## config.mk

```make
export PLATFORM = ihp-sg13g2
export DESIGN_NAME = fixed_to_floating_point_converter
export DESIGN_NICKNAME = d
export VERILOG_FILES = /design/src/rtl/fixed_to_floating_point_converter.sv
export SDC_FILE = /design/constraint.sdc
export NUM_CORES = 1
export LEC_CHECK = 0
export ABC_AREA = 1
export BUFFER_PORTS_ARGS = -buffer_cell sg13g2_buf_2
export CAP_MARGIN = 20
export CORE_ASPECT_RATIO = 1.1
export CORE_MARGIN = 35
export CORE_UTILIZATION = 45
export DETAILED_ROUTE_END_ITERATION = 16
export HOLD_SLACK_MARGIN = 0.06
export PLACE_DENSITY_LB_ADDON = 0.1
export SYNTH_ARGS = -nofsm -noshare
export SYNTH_HDL_FRONTEND = slang
export SYNTH_SLANG_ARGS = --single-unit
```

## constraint.sdc

```tcl
create_clock -name clk -period 1.25 [get_ports clk]
set_input_delay 0.125 -clock clk [delete_from_list [all_inputs] [get_ports clk]]
set_output_delay 0.125 -clock clk [all_outputs]
set_load 0.01 [all_outputs]
```

## src/rtl/fixed_to_floating_point_converter.sv

```systemverilog
// fixed_to_floating_point_converter
//   Converts a signed two's-complement fixed-point sample (value = in_data / 2^FRAC)
//   into the packed float word {sign, exp[E-1:0], man[M-1:0]} with a hidden leading 1.
//   Normalization shifts the magnitude left one bit per cycle until its MSB is set.
//   Mantissa bits below the kept field are truncated (round toward zero).
//   Underflow flushes to zero and overflow saturates to the all-ones exp/man.
//
// Ports:
//   clk       in   rising-edge clock
//   rst       in   synchronous active-high reset
//   in_data   in   [IN_WIDTH-1:0]   signed fixed-point operand
//   in_valid  in   operand valid
//   in_ready  out  block can accept an operand (only in IDLE)
//   out_data  out  [DATA_WIDTH-1:0] float result, held stable while out_valid
//   out_valid out  result valid
//   out_ready in   downstream accepts result
module fixed_to_floating_point_converter #(
    parameter int DATA_WIDTH = 10,
    parameter int M          = 5,
    parameter int E          = 4,
    parameter int BIAS       = 7,
    parameter int IN_WIDTH   = 12,
    parameter int FRAC       = 8
) (
    input  logic                  clk,
    input  logic                  rst,
    input  logic [IN_WIDTH-1:0]   in_data,
    input  logic                  in_valid,
    output logic                  in_ready,
    output logic [DATA_WIDTH-1:0] out_data,
    output logic                  out_valid,
    input  logic                  out_ready
);

    localparam int EXP_W = E + $clog2(IN_WIDTH) + 1;

    // Exponent of a magnitude whose MSB is already set; each normalizing shift subtracts one.
    localparam logic signed [EXP_W-1:0] EXP_INIT = EXP_W'(IN_WIDTH - 1 - FRAC + BIAS);
    localparam logic signed [EXP_W-1:0] EXP_MAX  = EXP_W'((1 << E) - 1);

    typedef enum logic [1:0] {IDLE, NORM, DONE} state_t;

    state_t                   r_state;
    logic                     r_sign;
    logic [IN_WIDTH-1:0]      r_mag;
    logic signed [EXP_W-1:0]  r_exp;
    logic [DATA_WIDTH-1:0]    r_out_data;
    logic                     r_in_ready;

    state_t                   w_state_nxt;
    logic                     w_sign_nxt;
    logic [IN_WIDTH-1:0]      w_mag_nxt;
    logic signed [EXP_W-1:0]  w_exp_nxt;
    logic [DATA_WIDTH-1:0]    w_out_nxt;
    logic [IN_WIDTH-1:0]      w_abs;
    logic [DATA_WIDTH-1:0]    w_result;

    // The most negative input negates to 2^(IN_WIDTH-1), which still fits as unsigned.
    assign w_abs = in_data[IN_WIDTH-1] ? (~in_data + 1'b1) : in_data;

    always_comb begin
        w_result = '0;
        if (r_exp[EXP_W-1]) begin
            w_result = '0;
        end else if (r_exp > EXP_MAX) begin
            w_result = {r_sign, {E{1'b1}}, {M{1'b1}}};
        end else begin
            w_result = {r_sign, r_exp[E-1:0], r_mag[IN_WIDTH-2 -: M]};
        end
    end

    always_comb begin
        w_state_nxt = r_state;
        w_sign_nxt  = r_sign;
        w_mag_nxt   = r_mag;
        w_exp_nxt   = r_exp;
        w_out_nxt   = r_out_data;
        case (r_state)
            IDLE: begin
                if (in_valid && r_in_ready) begin
                    w_sign_nxt  = in_data[IN_WIDTH-1];
                    w_mag_nxt   = w_abs;
                    w_exp_nxt   = EXP_INIT;
                    w_state_nxt = NORM;
                end
            end
            NORM: begin
                if (r_mag == '0) begin
                    w_out_nxt   = '0;
                    w_state_nxt = DONE;
                end else if (r_mag[IN_WIDTH-1]) begin
                    w_out_nxt   = w_result;
                    w_state_nxt = DONE;
                end else begin
                    w_mag_nxt = r_mag << 1;
                    w_exp_nxt = r_exp - EXP_W'(1);
                end
            end
            DONE: begin
                if (out_ready) begin
                    w_state_nxt = IDLE;
                end
            end
            default: w_state_nxt = IDLE;
        endcase
    end

    always_ff @(posedge clk) begin
        if (rst) begin
            r_state    <= IDLE;
            r_sign     <= 1'b0;
            r_mag      <= '0;
            r_exp      <= '0;
            r_out_data <= '0;
            r_in_ready <= 1'b0;
        end else begin
            r_state    <= w_state_nxt;
            r_sign     <= w_sign_nxt;
            r_mag      <= w_mag_nxt;
            r_exp      <= w_exp_nxt;
            r_out_data <= w_out_nxt;
            // Registered so ready stays low through reset and rises the cycle after.
            r_in_ready <= (w_state_nxt == IDLE);
        end
    end

    assign in_ready  = r_in_ready;
    assign out_valid = (r_state == DONE);
    assign out_data  = r_out_data;

endmodule

```

## ihp-sg13g2_excerpts/config.mk

```make
# Some lines of ihp-sg13g2/config.mk
# A value set with ?= is a default, which the design's own settings replace.
export DONT_USE_CELLS += \
sg13g2_lgcp_1 \
sg13g2_sighold \
sg13g2_slgcp_1 \
sg13g2_dfrbp_2
export MIN_ROUTING_LAYER    ?= Metal2
export MAX_ROUTING_LAYER    ?= Metal5
```

## ihp-sg13g2_excerpts/tech.lef

```lef
# Some lines of ihp-sg13g2/lef/sg13g2_tech.lef
LAYER Metal2
  TYPE ROUTING ;
  DIRECTION VERTICAL ;
  PITCH 0.48 ;
  WIDTH 0.20 ;
END Metal2
LAYER Metal3
  TYPE ROUTING ;
  DIRECTION HORIZONTAL ;
  PITCH 0.42 ;
  WIDTH 0.20 ;
END Metal3
LAYER Metal4
  TYPE ROUTING ;
  DIRECTION VERTICAL ;
  PITCH 0.48 ;
  WIDTH 0.20 ;
END Metal4
LAYER Metal5
  TYPE ROUTING ;
  DIRECTION HORIZONTAL ;
  PITCH 0.42 ;
  WIDTH 0.20 ;
END Metal5
# Some lines of ihp-sg13g2/lef/sg13g2_stdcell.lef
SITE CoreSite
  CLASS CORE ;
  SIZE 0.48 BY 3.78 ;
END CoreSite
```

## ihp-sg13g2_excerpts/setRC.tcl

```tcl
# Some lines of ihp-sg13g2/setRC.tcl
# kohm/um and pF/um, for estimates until the routed wires are extracted.
set_layer_rc -layer Metal2 -resistance 2.53519E-03 -capacitance 1.69121E-04
set_layer_rc -layer Metal3 -resistance 1.54329E-03 -capacitance 1.82832E-04
set_layer_rc -layer Metal4 -resistance 6.31424E-04 -capacitance 1.66454E-04
set_layer_rc -layer Metal5 -resistance 6.84051E-04 -capacitance 8.57431E-05
set_wire_rc -signal -resistance 2.07259E-03 -capacitance 1.73072E-04
set_wire_rc -clock -resistance 2.48603E-03 -capacitance 1.44812E-04
```

## ihp-sg13g2_excerpts/cells.lib

```liberty
/* Parts of the Liberty data used for synthesis and timing (excerpt, values as in the source). It
   holds, for a selection of cell families, the type with the most instances after synthesis of run
   1. Some cells of the worst setup path after layout of run 1 are included. Delay tables are given
   for some arcs of that path. Everything else is left out. */
/* ihp-sg13g2/lib/sg13g2_stdcell_typ_1p20V_25C.lib */
library (sg13g2_stdcell_typ_1p20V_25C) {
  delay_model : table_lookup;
  capacitive_load_unit (1,pf);
  leakage_power_unit : "1pW";
  time_unit : "1ns";
  voltage_unit : "1V";
  input_threshold_pct_fall : 50;
  input_threshold_pct_rise : 50;
  nom_temperature : 25;
  nom_voltage : 1.2;
  output_threshold_pct_fall : 50;
  output_threshold_pct_rise : 50;
  slew_lower_threshold_pct_fall : 20;
  slew_lower_threshold_pct_rise : 20;
  slew_upper_threshold_pct_fall : 80;
  slew_upper_threshold_pct_rise : 80;
  operating_conditions (sg13g2_stdcell_typ_1p20V_25C) {
    process : 1;
    temperature : 25;
    voltage : 1.2;
  }
  lu_table_template (TIMING_DELAY_7x7ds1) {
    variable_1 : input_net_transition;
    variable_2 : total_output_net_capacitance;
  }
  cell (sg13g2_a21oi_1) {
    area : 9.072;
    cell_leakage_power : 114.477;
    pin (Y) {
      direction : "output";
      function : "!((A1*A2)+B1)";
    }
    pin (A1) {
      direction : "input";
      capacitance : 0.00301392;
      rise_capacitance : 0.00298592;
      fall_capacitance : 0.00304192;
    }
    pin (A2) {
      direction : "input";
      capacitance : 0.00304949;
      rise_capacitance : 0.00309582;
      fall_capacitance : 0.00300316;
    }
    pin (B1) {
      direction : "input";
      capacitance : 0.00287829;
      rise_capacitance : 0.0029488;
      fall_capacitance : 0.00280779;
    }
  }
  cell (sg13g2_buf_4) {
    area : 14.5152;
    pin (X) {
      direction : "output";
      function : "A";
      timing () {
        related_pin : "A";
        timing_sense : positive_unate;
        timing_type : combinational;
        cell_fall (TIMING_DELAY_7x7ds1) {
          index_1 ("0.0186, 0.0966, 0.174, 0.3294, 0.6408, 1.263, 2.5074");
          index_2 ("0.001, 0.0936, 0.156, 0.2592, 0.432, 0.72, 1.2");
          values ( \
            "0.0624446, 0.126646, 0.162059, 0.219971, 0.3164, 0.47678, 0.744084", \
            "0.0998451, 0.165055, 0.200625, 0.258456, 0.354944, 0.515315, 0.782426", \
            "0.124525, 0.191821, 0.227359, 0.285247, 0.381483, 0.541902, 0.809068", \
            "0.159644, 0.231784, 0.267445, 0.325087, 0.421314, 0.581694, 0.848629", \
            "0.206049, 0.287523, 0.324136, 0.381138, 0.476863, 0.636349, 0.903047", \
            "0.260422, 0.356317, 0.393672, 0.451581, 0.546171, 0.704788, 0.970741", \
            "0.316414, 0.433542, 0.476436, 0.536923, 0.632485, 0.792146, 1.05667" \
          );
        }
      }
    }
    pin (A) {
      direction : "input";
      capacitance : 0.00370215;
      rise_capacitance : 0.0038592;
      fall_capacitance : 0.00354511;
    }
  }
  cell (sg13g2_dfrbpq_1) {
    area : 48.9888;
    cell_leakage_power : 510.516;
    pin (Q) {
      direction : "output";
      function : "IQ";
      timing () {
        related_pin : "CLK";
        timing_sense : non_unate;
        timing_type : rising_edge;
        cell_fall (TIMING_DELAY_7x7ds1) {
          index_1 ("0.0186, 0.0966, 0.174, 0.3294, 0.6408, 1.263, 2.5074");
          index_2 ("0.001, 0.0234, 0.039, 0.0648, 0.108, 0.18, 0.3");
          values ( \
            "0.154285, 0.209118, 0.243731, 0.300859, 0.396453, 0.555453, 0.820278", \
            "0.191894, 0.246853, 0.281603, 0.338701, 0.434144, 0.593605, 0.857955", \
            "0.217177, 0.272107, 0.306819, 0.363899, 0.459339, 0.618299, 0.883161", \
            "0.253708, 0.308658, 0.343414, 0.400468, 0.495945, 0.654813, 0.919667", \
            "0.304544, 0.359502, 0.394272, 0.451322, 0.546755, 0.705678, 0.97054", \
            "0.373717, 0.428682, 0.463415, 0.520528, 0.615938, 0.774976, 1.03977", \
            "0.460282, 0.51517, 0.549932, 0.607023, 0.702482, 0.861511, 1.12629" \
          );
        }
      }
    }
    pin (CLK) {
      direction : "input";
      capacitance : 0.00276968;
      rise_capacitance : 0.00296935;
      fall_capacitance : 0.00253673;
    }
    pin (D) {
      direction : "input";
      capacitance : 0.00141962;
      rise_capacitance : 0.00140953;
      fall_capacitance : 0.00142972;
    }
    pin (RESET_B) {
      direction : "input";
      capacitance : 0.00508666;
      rise_capacitance : 0.00509659;
      fall_capacitance : 0.00507838;
    }
    ff (IQ,IQN) {
      clear : "RESET_B'";
      clocked_on : "CLK";
      next_state : "D";
    }
  }
  cell (sg13g2_inv_1) {
    area : 5.4432;
    cell_leakage_power : 63.0032;
    pin (Y) {
      direction : "output";
      function : "!(A)";
    }
    pin (A) {
      direction : "input";
      capacitance : 0.00286745;
      rise_capacitance : 0.0029192;
      fall_capacitance : 0.00281571;
    }
  }
  cell (sg13g2_nand2_1) {
    area : 7.2576;
    cell_leakage_power : 81.2456;
    pin (Y) {
      direction : "output";
      function : "!(A*B)";
    }
    pin (A) {
      direction : "input";
      capacitance : 0.00288593;
      rise_capacitance : 0.00292764;
      fall_capacitance : 0.00284422;
    }
    pin (B) {
      direction : "input";
      capacitance : 0.00297812;
      rise_capacitance : 0.00309603;
      fall_capacitance : 0.0028602;
    }
  }
  cell (sg13g2_nor4_2) {
    area : 21.7728;
    pin (Y) {
      direction : "output";
      function : "!(A+B+C+D)";
      timing () {
        related_pin : "A";
        timing_sense : negative_unate;
        timing_type : combinational;
        cell_rise (TIMING_DELAY_7x7ds1) {
          index_1 ("0.0186, 0.0966, 0.174, 0.3294, 0.6408, 1.263, 2.5074");
          index_2 ("0.001, 0.0468, 0.078, 0.1296, 0.216, 0.36, 0.6");
          values ( \
            "0.111204, 0.386114, 0.570494, 0.875226, 1.38517, 2.23498, 3.65122", \
            "0.13666, 0.41212, 0.597162, 0.9026, 1.41326, 2.26325, 3.67965", \
            "0.153314, 0.431654, 0.616906, 0.92241, 1.43355, 2.28362, 3.69974", \
            "0.175937, 0.465974, 0.651832, 0.95763, 1.47227, 2.31937, 3.73643", \
            "0.202236, 0.523651, 0.715443, 1.02435, 1.53574, 2.3867, 3.80406", \
            "0.226634, 0.61119, 0.819002, 1.14323, 1.66535, 2.51877, 3.93516", \
            "0.251214, 0.738489, 0.981652, 1.3404, 1.89618, 2.77534, 4.20275" \
          );
        }
      }
    }
    pin (A) {
      direction : "input";
      capacitance : 0.00575888;
      rise_capacitance : 0.00569235;
      fall_capacitance : 0.0058254;
    }
    pin (B) {
      direction : "input";
      capacitance : 0.00571716;
      rise_capacitance : 0.00569981;
      fall_capacitance : 0.0057345;
    }
    pin (C) {
      direction : "input";
      capacitance : 0.00567206;
      rise_capacitance : 0.00570015;
      fall_capacitance : 0.00564397;
    }
    pin (D) {
      direction : "input";
      capacitance : 0.00553397;
      rise_capacitance : 0.00571868;
      fall_capacitance : 0.00534926;
    }
  }
  cell (sg13g2_o21ai_1) {
    area : 9.072;
    cell_leakage_power : 126.64;
    pin (Y) {
      direction : "output";
      function : "!((A1+A2)*B1)";
    }
    pin (A1) {
      direction : "input";
      capacitance : 0.00337155;
      rise_capacitance : 0.00346418;
      fall_capacitance : 0.00327892;
    }
    pin (A2) {
      direction : "input";
      capacitance : 0.0033406;
      rise_capacitance : 0.00352754;
      fall_capacitance : 0.00315366;
    }
    pin (B1) {
      direction : "input";
      capacitance : 0.00320963;
      rise_capacitance : 0.00329962;
      fall_capacitance : 0.00311964;
    }
  }
}
```

; Word-level counts from Yosys, hierarchy flattened
; Index checks and enable logic that the tools add are counted.
[word_totals]
ff_bits = 35
output_inout_bits = 12
[op_classes]
add_sub_neg = 2
n_lt_le_gt_ge = 1
n_eq_ne = 5
mux = 18
n_bitwise = 1
reduce_logical = 10
[op_table]
columns = op, n
row1 = two-way mux 12 bit, 4
row2 = two-way mux 9 bit, 4
row3 = two-way mux 10 bit, 3
row4 = one-hot mux 12 bit (2 select lines), 1
row5 = one-hot mux 9 bit (2 select lines), 1
row6 = adder 12 x 1 -> 12 bit (second input constant), 1
row7 = logical NOT 12 bit, 1
row8 = NOT 12 bit, 1
row9 = greater-than comparator 9 x 5 -> 1 bit (second input constant), 1
row10 = subtractor 9 x 2 -> 9 bit (second input constant), 1
row11 = two-way mux 2 bit, 4
row12 = != test 2 bit (second input constant), 3
row13 = one-hot mux 2 bit (3 select lines), 1
row14 = logical NOT 2 bit, 2
row15 = AND reduction 2 bit, 2
row16 = AND reduction 4 bit, 1
row17 = nonzero test 2 bit, 2
row18 = AND reduction 3 bit, 1
row19 = == test 2 x 1 -> 1 bit (second input constant), 1
row20 = == test 2 bit (second input constant), 1
row21 = logical AND 1 bit, 1

; Depth between registers and ports, before layout
; Gate-level depths: netlist of run 1.
[depth]
ltp_word = 5
ltp_mapped = 11

; Least setup slack after synthesis of run 1
; Ideal clock, no wire load.
[synth_path]
path_kind = flip-flop to flip-flop
start = reg r_mag[11]
end = reg r_mag[1]
setup_time_ns = 0.127
arrival_ns = 0.916
t_required_ns = 1.123
path_slack_ns = 0.207
stages_incl_launch_ff = 11
path_buffers = 1
cell_sequence = dfrbpq_1 > inv_2 > nand2_2 > nor3_1 > nand3_1 > nand2_1 > nand2_2 > inv_2 > buf_4 > nand2_2 > o21ai_1
[synth_between]
elab_chain_len = 3
elab_cells_between_ends = 4
cone_classes = 2 x eq/ne / 2 x reduce/logical
[synth_lines]
columns = element, line_no
row1 = start: declaration, 45  ; logic [IN_WIDTH-1:0] r_mag;
row2 = start signal: assignment, 119  ; r_mag <= w_mag_nxt;
row3 = logical NOT 12 bit, 88  ; if (r_mag == '0) begin
row4 = != test 2 bit (no line), -
row5 = AND reduction 4 bit (no line) (*), -
; Mark *: on every way between the ends. The rest lies on a longest branch, timed or not.
; A chain may end at the register's enable or synchronous reset.

; Worst setup path after layout of run 1
[layout_path]
start = reg r_mag[2]
end = reg r_exp[3]
[layout_between]
elab_chain_len = 3
[layout_lines]
columns = element, line_no
row1 = logical NOT 12 bit, 88
row2 = != test 2 bit (no line), -
row3 = AND reduction 4 bit (no line), -
row4 = end signal: assignment, 120  ; r_exp <= w_exp_nxt;
row5 = end: declaration, 46  ; logic signed [EXP_W-1:0] r_exp;
; Every way passes these cells.

; Use of the excerpt's cells after synthesis of run 1
[synth_cells_by_type]
columns = cell_type, n, total_area_um2
row1 = a21oi_1, 49, 444.5
row2 = inv_1, 37, 201.4
row3 = dfrbpq_1, 35, 1714.6
row4 = nand2_1, 28, 203.2
row5 = o21ai_1, 23, 208.7
row6 = buf_4, 3, 43.5
row7 = nor4_2, 1, 21.8
row8 = other types (20), 71, 703.9
row9 = all cells, 247, 3541.7

; Cell delays on the worst setup path of the routed design of run 1
; Loads are pin plus wire capacitance. Wire resistance can move a delay away from a plain table lookup.
[layout_launch]
path_kind = flip-flop to flip-flop
launch_clock_arrival_ns = 0.2277
[layout_arcs]
columns = cell_type, pins, edge_in_out, input_wire_delay_ns, in_slew_ns, load_cap_pF, arc_delay_ns
row1 = dfrbpq_1, CLK to Q, rise to fall, 0.0000, 0.0414, 0.0182, 0.2073
row2 = nor4_2, A to Y, fall to rise, 0.0003, 0.0638, 0.0059, 0.1554
row3 = nand3_1, B to Y, rise to fall, 0.0001, 0.1128, 0.0041, 0.1034
row4 = buf_4, A to X, fall to fall, 0.0000, 0.0672, 0.0181, 0.0977
row5 = nand2_1, B to Y, fall to rise, 0.0002, 0.0295, 0.0064, 0.0460
row6 = nand2_2, A to Y, rise to fall, 0.0001, 0.0398, 0.0141, 0.0638
row7 = buf_4, A to X, fall to fall, 0.0002, 0.0561, 0.0301, 0.1007
row8 = nand3_1, A to Y, fall to rise, 0.0002, 0.0373, 0.0099, 0.0584
row9 = nand2b_1, A_N to Y, rise to rise, 0.0001, 0.0605, 0.0081, 0.0907
row10 = nand2_1, A to Y, rise to fall, 0.0001, 0.0486, 0.0036, 0.0506
row11 = a21oi_1, A1 to Y, fall to rise, 0.0000, 0.0374, 0.0028, 0.0639
[layout_path_end]
arrival_ns = 1.2668
t_required_ns = 1.3485
path_slack_ns = 0.0817

==> results of run 1 <==
==> cell type report <==
cell class                      instances  area, sq um
Tie cell                               35          254
Fill cell                             425         2940
Multi-Input combinational cell        162         1540
Timing Repair Buffer                   58          503
Inverter                               41          230
Clock buffer                            9          131
Sequential cell                        35         1720
Clock inverter                          5         27.2
==> power by group through the flow <==
stage | Sequential [mW] | Combinational (mW) | Clock (mW)
2_1_floorplan | 1.91 | 0.649 | 0
3_3_place_gp | 1.92 | 0.962 | 0
3_5_place_dp | 1.92 | 0.965 | 0
4_1_cts | 1.90 | 0.970 | 0.553
5_1_grt | 1.92 | 1.14 | 0.594
6_report | 1.91 | 1.02 | 0.538
==> cell usage after synthesis <==
cell and count:
nand2_1 28, buf_1 3, xnor2_1 6, nor2_1 13
tiehi 1, nand3b_1 3, nand2_2 3, nor3_2 1
nand3_1 12, a21o_1 1, nor4_2 1, o21ai_1 23
nand4_1 5, a221oi_1 2, a21oi_1 49, nor2_2 4
a21oi_2 1, inv_2 4, buf_2 2, dfrbpq_1 35
nand2b_1 3, nor2b_1 1, nor3_1 3, nor4_1 2
a22oi_1 1, buf_4 3, inv_1 37
==> per-layer routing <==
layer | vias to the layer above | wire, um | track usage, %
Metal5 | - | 8 | 0
Metal4 | 2 | 152 | 0
Metal3 | 28 | 3020 | 6.10
Metal2 | 771 | 3590 | 9.32
Metal1 | 1010 | - | -
==> path summary, 6_finish.rpt <==
check,startpoint,end,cells past startpoint
worst max-delay path,r_mag[2]$_SDFFE_PP0P_,r_exp[3]$_SDFFE_PP0P_,10
worst min-delay path,rst,out_data[9]$_SDFFE_PP0P_,2
worst max register to register,r_mag[2]$_SDFFE_PP0P_,r_exp[3]$_SDFFE_PP0P_,10
worst min register to register,out_data[3]$_SDFFE_PP0P_,out_data[3]$_SDFFE_PP0P_,2
==> placed cells by master (no fill, tap or decap), types with 2 or more instances in the layout <==
master    count
nor2_1       13
nor3_1        2
a21oi_1      48
buf_1        22
nand4_1       5
o21ai_1      23
inv_2         4
nand3b_1      3
dfrbpq_1     34
nor3_2        2
tiehi        35
nand2_1      28
a221oi_1      2
nand3_1      12
nand2b_1      3
buf_4        12
inv_1        42
nor4_2        3
nand2_2       3
xnor2_1       6
a21oi_2       2
nor2_2        4
buf_2        33
==> repair_timing <==
| item | in CTS | in global routing |
|---|---|---|
| setup endpoints to repair | 0 | 27 |
| endpoints found under the hold margin | 0 | 0 |
| resized for setup | 0 | 6 |
| setup buffers | 0 | 3 |
| hold buffers | 0 | 0 |
==> cell families (layout without fill, tap and decap cells) <==
| kind of cell | Yosys count | in the layout |
|---|---|---|
| AND/OR/NAND/NOR | 79 | 79 |
| AO/OA/AOI/OAI | 77 | 77 |
| buffers and inverters | 49 | 113 |
| flip-flops | 35 | 35 |
| XOR/XNOR | 6 | 6 |
| other | 1 | 35 |
==> worst reg2reg max path, stage by stage (launching register included) <==
cell	delay, ns
dfrbpq_1	0.21
nor4_2	0.16
nand3_1	0.10
buf_4	0.10
nand2_1	0.05
nand2_2	0.06
buf_4	0.10
nand3_1	0.06
nand2b_1	0.09
nand2_1	0.05
a21oi_1	0.06
==> state kept, by name, summed over array words and instances, names as in the netlist <==
name and count:
r_exp 9, r_mag 12, out_data 10, r_state 2
in_ready 1, r_sign 1
==> per-stage QoR <==
stage	hold WS, ns	instance area [sq um]	power, mW	setup slack (ns)	std cells
2_1_floorplan	0.178	3790	2.56	0.207	281
3_3_place_gp	0.277	4180	2.88	0.0649	328
3_5_place_dp	0.279	4180	2.88	0.0379	328
4_1_cts	0.0723	4330	3.42	0.0155	342
5_1_grt	0.0697	4400	3.66	-0.0143	345
6_report	0.0795	4400	3.47	0.0817	345
==> qor.yml, run 1 <==
via_per_inst: 5.25
drt-total-wl_um: 6770
cell_internal_pwr_mw: 2.52
yosysTopAreaCell: "dfrbpq_1"
fp.dieW_um: 155
ys_types: 27
overflow: 0
pwr-share-comb_pct: 29.5
netlist_area_sq_um: 3540
p_sw_uw: 955
ys_seq_elements: 35
synth_mux_area_share_pct: 0
clk_pin_slew_ns: 0.04
first_pass_iters: 4
grt_max_degree: 9
hp-class: "input port to flip-flop"
synthTopCellsByArea: "dfrbpq_1 48%, a21oi_1 13%, o21ai_1 5.9%"
netlist.area_leader.share_pct: 48.4
cts_sinks: 35
tap_cells: 0
drt_iter0_drc: 76
path_delay_family: "simple AND/OR/NAND/NOR gates"
die_height_um: 163
start_kind: "flip-flop"
routedWlPerCell_um: 19.6
ys_seq_area_share_pct: 48.4
synth_compound_area_share_pct: 20.3
area_growth_pct: 24.3
setup_tns_ns: 0
synth-simple-area-share_pct: 19.7
final_util_pct: 59.9
core_area_sq_um: 7340
synthXorXnorAreaFrac_pct: 2.46
drive_above_1_share_pct: 18.6
clockBufferDepth: 2
grt_pass1_wl_um: 10600
syn_inst: 247
n_antenna_cell: 0
drv_cap: 0
finalHoldViolCount: 0
dp.final_hpwl_um: 5620
synth_comb_area_leader: "compound AO/OA/AOI/OAI gates"
slowest_stage: "dfrbpq_1"
clockRootBuffer: "buf_4"
nets: 358
drv_fanout: 0
clkLatencyLatePin_ns: 0.23
syn_avg_cell_area_sq_um: 14.3
start_util_pct: 48.2
grt.total_usage_pct: 3.77
cp_data_arrival_time_ns: 1.27
min_period_ns: 1.17
cts_max_level: 3
port_buffers: 27
die_area_sq_um: 25200
grt_antenna_before_repair: 0
crit_path_end_kind: "flip-flop"
worst-setup-path-type: "flip-flop to flip-flop"
max_stage_delay_ns: 0.21
ios: 28
drc_errors: 0
status: "complete, no violations"
tritoncts: "built"
worstPathRequired_ns: 1.35
worstMarginPinSlew_ns: 0.221
clock_skew_ns: 0.00610
pwr_density_cell_nw_per_um2: 788
clockPowerShare_pct: 15.5
cts_made_buffers: 9
ant_nets: 0
regToRegSetupSlack_ns: 0.08
gp_congestion: 0.488
vias: 1811
grt_pass1_vias: 1766
rows: 23
setup_viol: 0
slew_viol_final: 0
ir_drop_v: 0.00787
cp_max_fo: 7
crit_chain: "nor4_2, nand3_1, buf_4, nand2_1, nand2_2, buf_4, nand3_1, nand2b_1, nand2_1, a21oi_1"
slew_headroom_pct: 91.2
switching_share_pct: 27.5
yosysWarnings: 1
p_leak_nw: 199
power_frac_seq_pct: 55.0
path_buf_inv: 2
timing.final.crit_share_pct: 93.5
max_freq_mhz: 856
(Power assumes the default switching activity.)
==> inputs of run 2 (changes only) <==
--- a/config.mk
+++ b/config.mk
@@ -14,6 +14,7 @@
 export DETAILED_ROUTE_END_ITERATION = 16
 export HOLD_SLACK_MARGIN = 0.06
 export PLACE_DENSITY_LB_ADDON = 0.1
+export SETUP_SLACK_MARGIN = 0.5
 export SYNTH_ARGS = -nofsm -noshare
 export SYNTH_HDL_FRONTEND = slang
 export SYNTH_SLANG_ARGS = --single-unit
==> constraint.sdc (replaced) <==
create_clock -name clk -period 1.4 [get_ports clk]
set_input_delay 0.14 -clock clk [delete_from_list [all_inputs] [get_ports clk]]
set_output_delay 0.14 -clock clk [all_outputs]
set_load 0.01 [all_outputs]
==> run 2 against run 1 <==
Effect of this change: via count grew 7.1%; critical path type unchanged; final cell count grew 4.6%; clock skew grew 0.0018 ns; hold slack gained 0.062 ns; critical path depth is the same; maximum frequency shrank 2.8%; die area is the same.
==> qor.yml, run 2 (synthesized netlist as in run 1, its figures left out) <==
ir_drop_v: 0.00591
cts_sinks: 35
pre_cts_ws_ns: 0.138
drive_above_1_share_pct: 30.7
tap_cells: 0
drv_cap: 0
first_pass_iters: 4
min_period_ns: 1.20
start_util_pct: 48.2
start_kind: "flip-flop"
crit_path_end_kind: "flip-flop"
drv_fanout: 0
gp_congestion: 0.482
n_antenna_cell: 0
die_height_um: 163
tritoncts: "built"
cp_data_arrival_time_ns: 1.30
clkLatencyLatePin_ns: 0.23
cts_made_buffers: 9
grt_pass1_wl_um: 11600
power.total_mw: 3.47
ant_nets: 0
rsz0062_at_grt: "true"
worstPathRequired_ns: 1.50
area_growth_pct: 38.9
final_util_pct: 67.0
port_buffers: 27
grt_antenna_before_repair: 0
core_area_sq_um: 7340
slew_headroom_pct: 92.4
clk_pin_slew_ns: 0.04
routedWlPerCell_um: 21.4
final_cell_mix: "39 x inv_1, 35 x tiehi, 32 x a21oi_1, 32 x buf_2, 30 x dfrbpq_1"
rows: 23
ios: 28
setup_viol: 0
nets: 374
p_leak_nw: 178
drc_errors: 0
pwr_density_cell_nw_per_um2: 705
clockBufferDepth: 2
drt-total-wl_um: 7720
grt.total_usage_pct: 4.15
top_register: "r_mag"
fp.dieW_um: 155
slowest_stage: "dfrbpq_2"
largest_reg_flops: 12
worst-setup-path-type: "flip-flop to flip-flop"
overflow: 0
slew_viol_final: 0
mostFrequentLayoutCell: "inv_1"
cts_max_level: 3
clock_skew_ns: 0.00786
via_per_inst: 5.37
finalHoldViolCount: 0
status: "complete, no violations"
grt_pass1_vias: 1889
vias: 1940
die_area_sq_um: 25200
max_freq_mhz: 832
dp.final_hpwl_um: 5690
max_stage_delay_ns: 0.20
setup_slack_ns: 0.199
hp-class: "input port to flip-flop"
cp_max_fo: 7
timing.final.crit_share_pct: 85.8
setup_tns_ns: 0
crit_chain: "nor4_2, nand3_1, buf_4, nand2_2, nand2_2, buf_8, nand3_1, nand2b_1, nand2_1, a21oi_1"
worstMarginPinSlew_ns: 0.192
drt_iter0_drc: 164
clockRootBuffer: "buf_4"
grt_max_degree: 9
## run 2: cell count changes in the layout (fill, tap and decap cells not counted), moves of 5 or more
cell,before,now
nor2_2,4,9
a21oi_1,48,32
nand2_1,28,20
buf_8,0,10
nor2_1,13,8
buf_1,22,28
a21oi_2,2,18
nand2_2,3,11
## run 2: per-layer routing
layer,GRT usage (%),vias up,wire (um)
Metal1,-,1039,-
Metal2,10.6,849,4150
Metal3,6.38,52,3290
Metal4,0.0528,0,275
Metal5,0,-,0
## run 2: worst max-delay path, delay by kind of cell, from the launching register on
kind	cells	cell delay, ns
AND/OR/NAND/NOR	7	0.60
buffers and inverters	2	0.22
flip-flops	1	0.20
AO/OA/AOI/OAI	1	0.06
## run 2: metrics by stage
stage	instances	hold slack (ns)	cell area, sq um
floorplan	281	0.193	3860
global placement	321	0.276	4180
detailed placement	321	0.277	4180
CTS	359	0.131	4720
global route	361	0.138	4920
finish	361	0.141	4920
## run 2: worst paths after layout
kind / start / endpoint / slack [ns] / cells after the start
max reg2reg: r_mag[6]$_SDFFE_PP0P_ / r_exp[3]$_SDFFE_PP0P_ / 0.20 / 10
max: r_mag[6]$_SDFFE_PP0P_ / r_exp[3]$_SDFFE_PP0P_ / 0.20 / 10
min: in_data[10] / r_mag[11]$_SDFFE_PP0P_ / 0.14 / 4
min reg2reg: out_data[8]$_SDFFE_PP0P_ / out_data[8]$_SDFFE_PP0P_ / 0.29 / 2
## run 2: report_power, final
group	switching [mW]	total, mW	internal (mW)
logic	0.663	1.27	0.606
registers	0.0955	1.72	1.63
clock network	0.232	0.478	0.246
## run 2: area by class of cell
cell class              instances  area, sq um
flip-flops and latches         35         1720
tie cells                      35          254
inverters                      41          247
multi-input cells             162         1690
repair buffers                 74          851
clock inverters                 5         27.2
clock buffers                   9          131
fillers                       389         2420
## run 2: timing repair
item / in CTS / in global routing
endpoints found under the hold margin: 2 / 0
endpoints found under the setup margin: 35 / 35
resized for setup: 34 / 27
setup buffers: 23 / 2
pin swaps: 23 / 20
hold buffers: 1 / 0
==> inputs of run 3 (changes only) <==
--- a/config.mk
+++ b/config.mk
@@ -11,6 +11,7 @@
 export CORE_ASPECT_RATIO = 1.1
 export CORE_MARGIN = 35
 export CORE_UTILIZATION = 45
+export CTS_BUF_LIST = sg13g2_buf_8 sg13g2_buf_16
 export DETAILED_ROUTE_END_ITERATION = 16
 export HOLD_SLACK_MARGIN = 0.06
 export PLACE_DENSITY_LB_ADDON = 0.1
==> run 3 against run 2 <==
Effect of this change: clock power increased by 58%; cell area up 2.7%; count of clock-buffer cells in the layout unchanged; power grew 8.5%; critical path depth rose by 2; die area stayed put; final cell count increased by 1.4%; routed wire length rose by 1.8%; global-route usage about the same; worst setup slack better by 0.024 ns; critical endpoint unchanged; highest routed layer unchanged.
==> qor.yml, run 3 (synthesized netlist as in run 1, its figures left out) <==
routed-wl-metal3_um: 3270
dpl_cell_area_sq_um: 4180
grt_pass1_vias: 1895
rsz0062_at_grt: "true"
via_per_inst: 5.32
drive_above_1_share_pct: 29.8
rows: 23
overflow: 0
grt.total_usage_pct: 4.16
min_period_ns: 1.18
cp_max_fo: 7
fillerInstances: 381
drv_cap: 0
start_util_pct: 48.2
vias: 1946
grt_antenna_before_repair: 0
switching_share_pct: 27.5
wl_metal2_um: 4380
clk_pin_slew_ns: 0.03
start_kind: "flip-flop"
timing.final.crit_share_pct: 84.1
power_frac_seq_pct: 45.9
drt_iter0_drc: 114
slew_viol_final: 0
worstRegToRegCells: 12
crit_path_end_kind: "flip-flop"
finalHoldViolCount: 0
port_buffers: 27
ios: 28
clockRootBuffer: "buf_8"
n_antenna_cell: 0
p_leak_nw: 175
clock_skew_ns: 0.00414
multi_input_area_sq_um: 1680
hp-class: "input port to flip-flop"
regArea_sq_um: 1720
holdBufCountCts: 0
die_area_sq_um: 25200
clkLatencyLatePin_ns: 0.17
cell_internal_pwr_mw: 2.73
dp.final_hpwl_um: 5690
ir_drop_v: 0.00460
cp-startpoint: "r_mag[11]$_SDFFE_PP0P_"
worst-setup-path-type: "flip-flop to flip-flop"
holdPathEnd: "r_exp[8]$_SDFFE_PP0P_"
ant_nets: 0
drt-total-wl_um: 7850
largest_reg_flops: 12
max_freq_mhz: 849
stdcell_area_sq_um: 5050
final_cell_mix: "38 x inv_1, 35 x a21oi_1, 35 x tiehi, 35 x buf_1, 31 x dfrbpq_1"
metal4RoutedLength_um: 206
die_height_um: 163
pwr_density_cell_nw_per_um2: 745
grt_max_degree: 9
routedWlPerCell_um: 21.5
worst_r2r_startpoint: "r_mag[11]$_SDFFE_PP0P_"
nets: 379
cp_data_arrival_time_ns: 1.22
core_area_sq_um: 7340
hp-start: "rst"
p_sw_mw: 1.03
cts_max_level: 3
hold_path_depth: 2
gp_congestion: 0.482
clockBufferDepth: 2
worstMarginPinSlew_ns: 0.192
setup_tns_ns: 0
grt_pass1_wl_um: 11600
drv_fanout: 0
mostFrequentLayoutCell: "inv_1"
regToRegSetupSlack_ns: 0.22
cts_made_buffers: 9
cts_sinks: 35
fp.dieW_um: 155
setup_viol: 0
drc_errors: 0
tap_cells: 0
top_register: "r_mag"
area_growth_pct: 42.7
slew_headroom_pct: 92.3
worstPathRequired_ns: 1.44
tritoncts: "built"
pwr-share-comb_pct: 34.1
first_pass_iters: 4
reg2reg_to: "r_exp[3]$_SDFFE_PP0P_"
clockPowerShare_pct: 20.0
status: "complete, no violations"
[run 3: stage by stage]
stage                     util (%)  total power [mW]  instances  hold WS (ns)  setup slack [ns]
final                         68.8              3.76        366         0.123             0.222
after global placement        56.9              2.58        321         0.276             0.138
after floorplan                  -              2.34        281         0.193             0.375
after detailed placement      56.9              2.59        321         0.277             0.138
after global routing          68.8              3.94        366         0.112             0.168
after CTS                     66.5              3.63        362         0.114             0.265
[run 3: power groups by stage]
stage / logic [mW] / clock network, mW / registers [mW]
CTS: 1.15 / 0.767 / 1.72
floorplan: 0.620 / 0 / 1.72
global placement: 0.854 / 0 / 1.72
detailed placement: 0.860 / 0 / 1.73
finish: 1.29 / 0.753 / 1.73
global route: 1.39 / 0.807 / 1.74
[run 3: how the worst max path moves through the flow]
stage / end / slack, ns / depth (start not counted)
floorplan: r_exp[6]$_SDFFE_PP0P_ / 0.38 / 11
global placement: r_mag[11]$_SDFFE_PP0P_ / 0.14 / 8
detailed placement: r_mag[11]$_SDFFE_PP0P_ / 0.14 / 8
CTS: r_exp[3]$_SDFFE_PP0P_ / 0.26 / 10
global route: r_exp[3]$_SDFFE_PP0P_ / 0.17 / 12
finish: r_exp[3]$_SDFFE_PP0P_ / 0.22 / 12
[run 3: area by class of cell]
| class | instances | share of cell area (%) |
|---|---|---|
| clock buffers | 9 | 4.20 |
| clock inverters | 5 | 0.538 |
| inverters | 41 | 4.92 |
| multi-input cells | 162 | 33.2 |
| flip-flops and latches | 35 | 34.1 |
| tie cells | 35 | 5.03 |
| repair buffers | 79 | 18.1 |
[run 3: what timing repair did]
action	4_1_cts	5_1_grt
setup buffers	27	4
gates cloned	0	0
pin swaps	23	21
setup endpoints to repair	35	35
gates resized for setup	37	24
[run 3: metal layers]
metal	track usage [%]	part of all wire [%]	vias to the layer above
Metal5	0	0	-
Metal4	0	2.6	0
Metal3	6.44	42	41
Metal2	10.7	56	853
Metal1	-	-	1052
[run 3: worst max-delay path, stage by stage (launching register included)]
cell	delay, ns
dfrbpq_2	0.19
inv_4	0.03
nand2_2	0.05
nor3_2	0.07
nand3_1	0.10
buf_4	0.11
nand2_2	0.04
nand2_2	0.08
buf_8	0.10
nand3_1	0.06
nand2b_1	0.09
nand2_1	0.05
a21oi_1	0.06
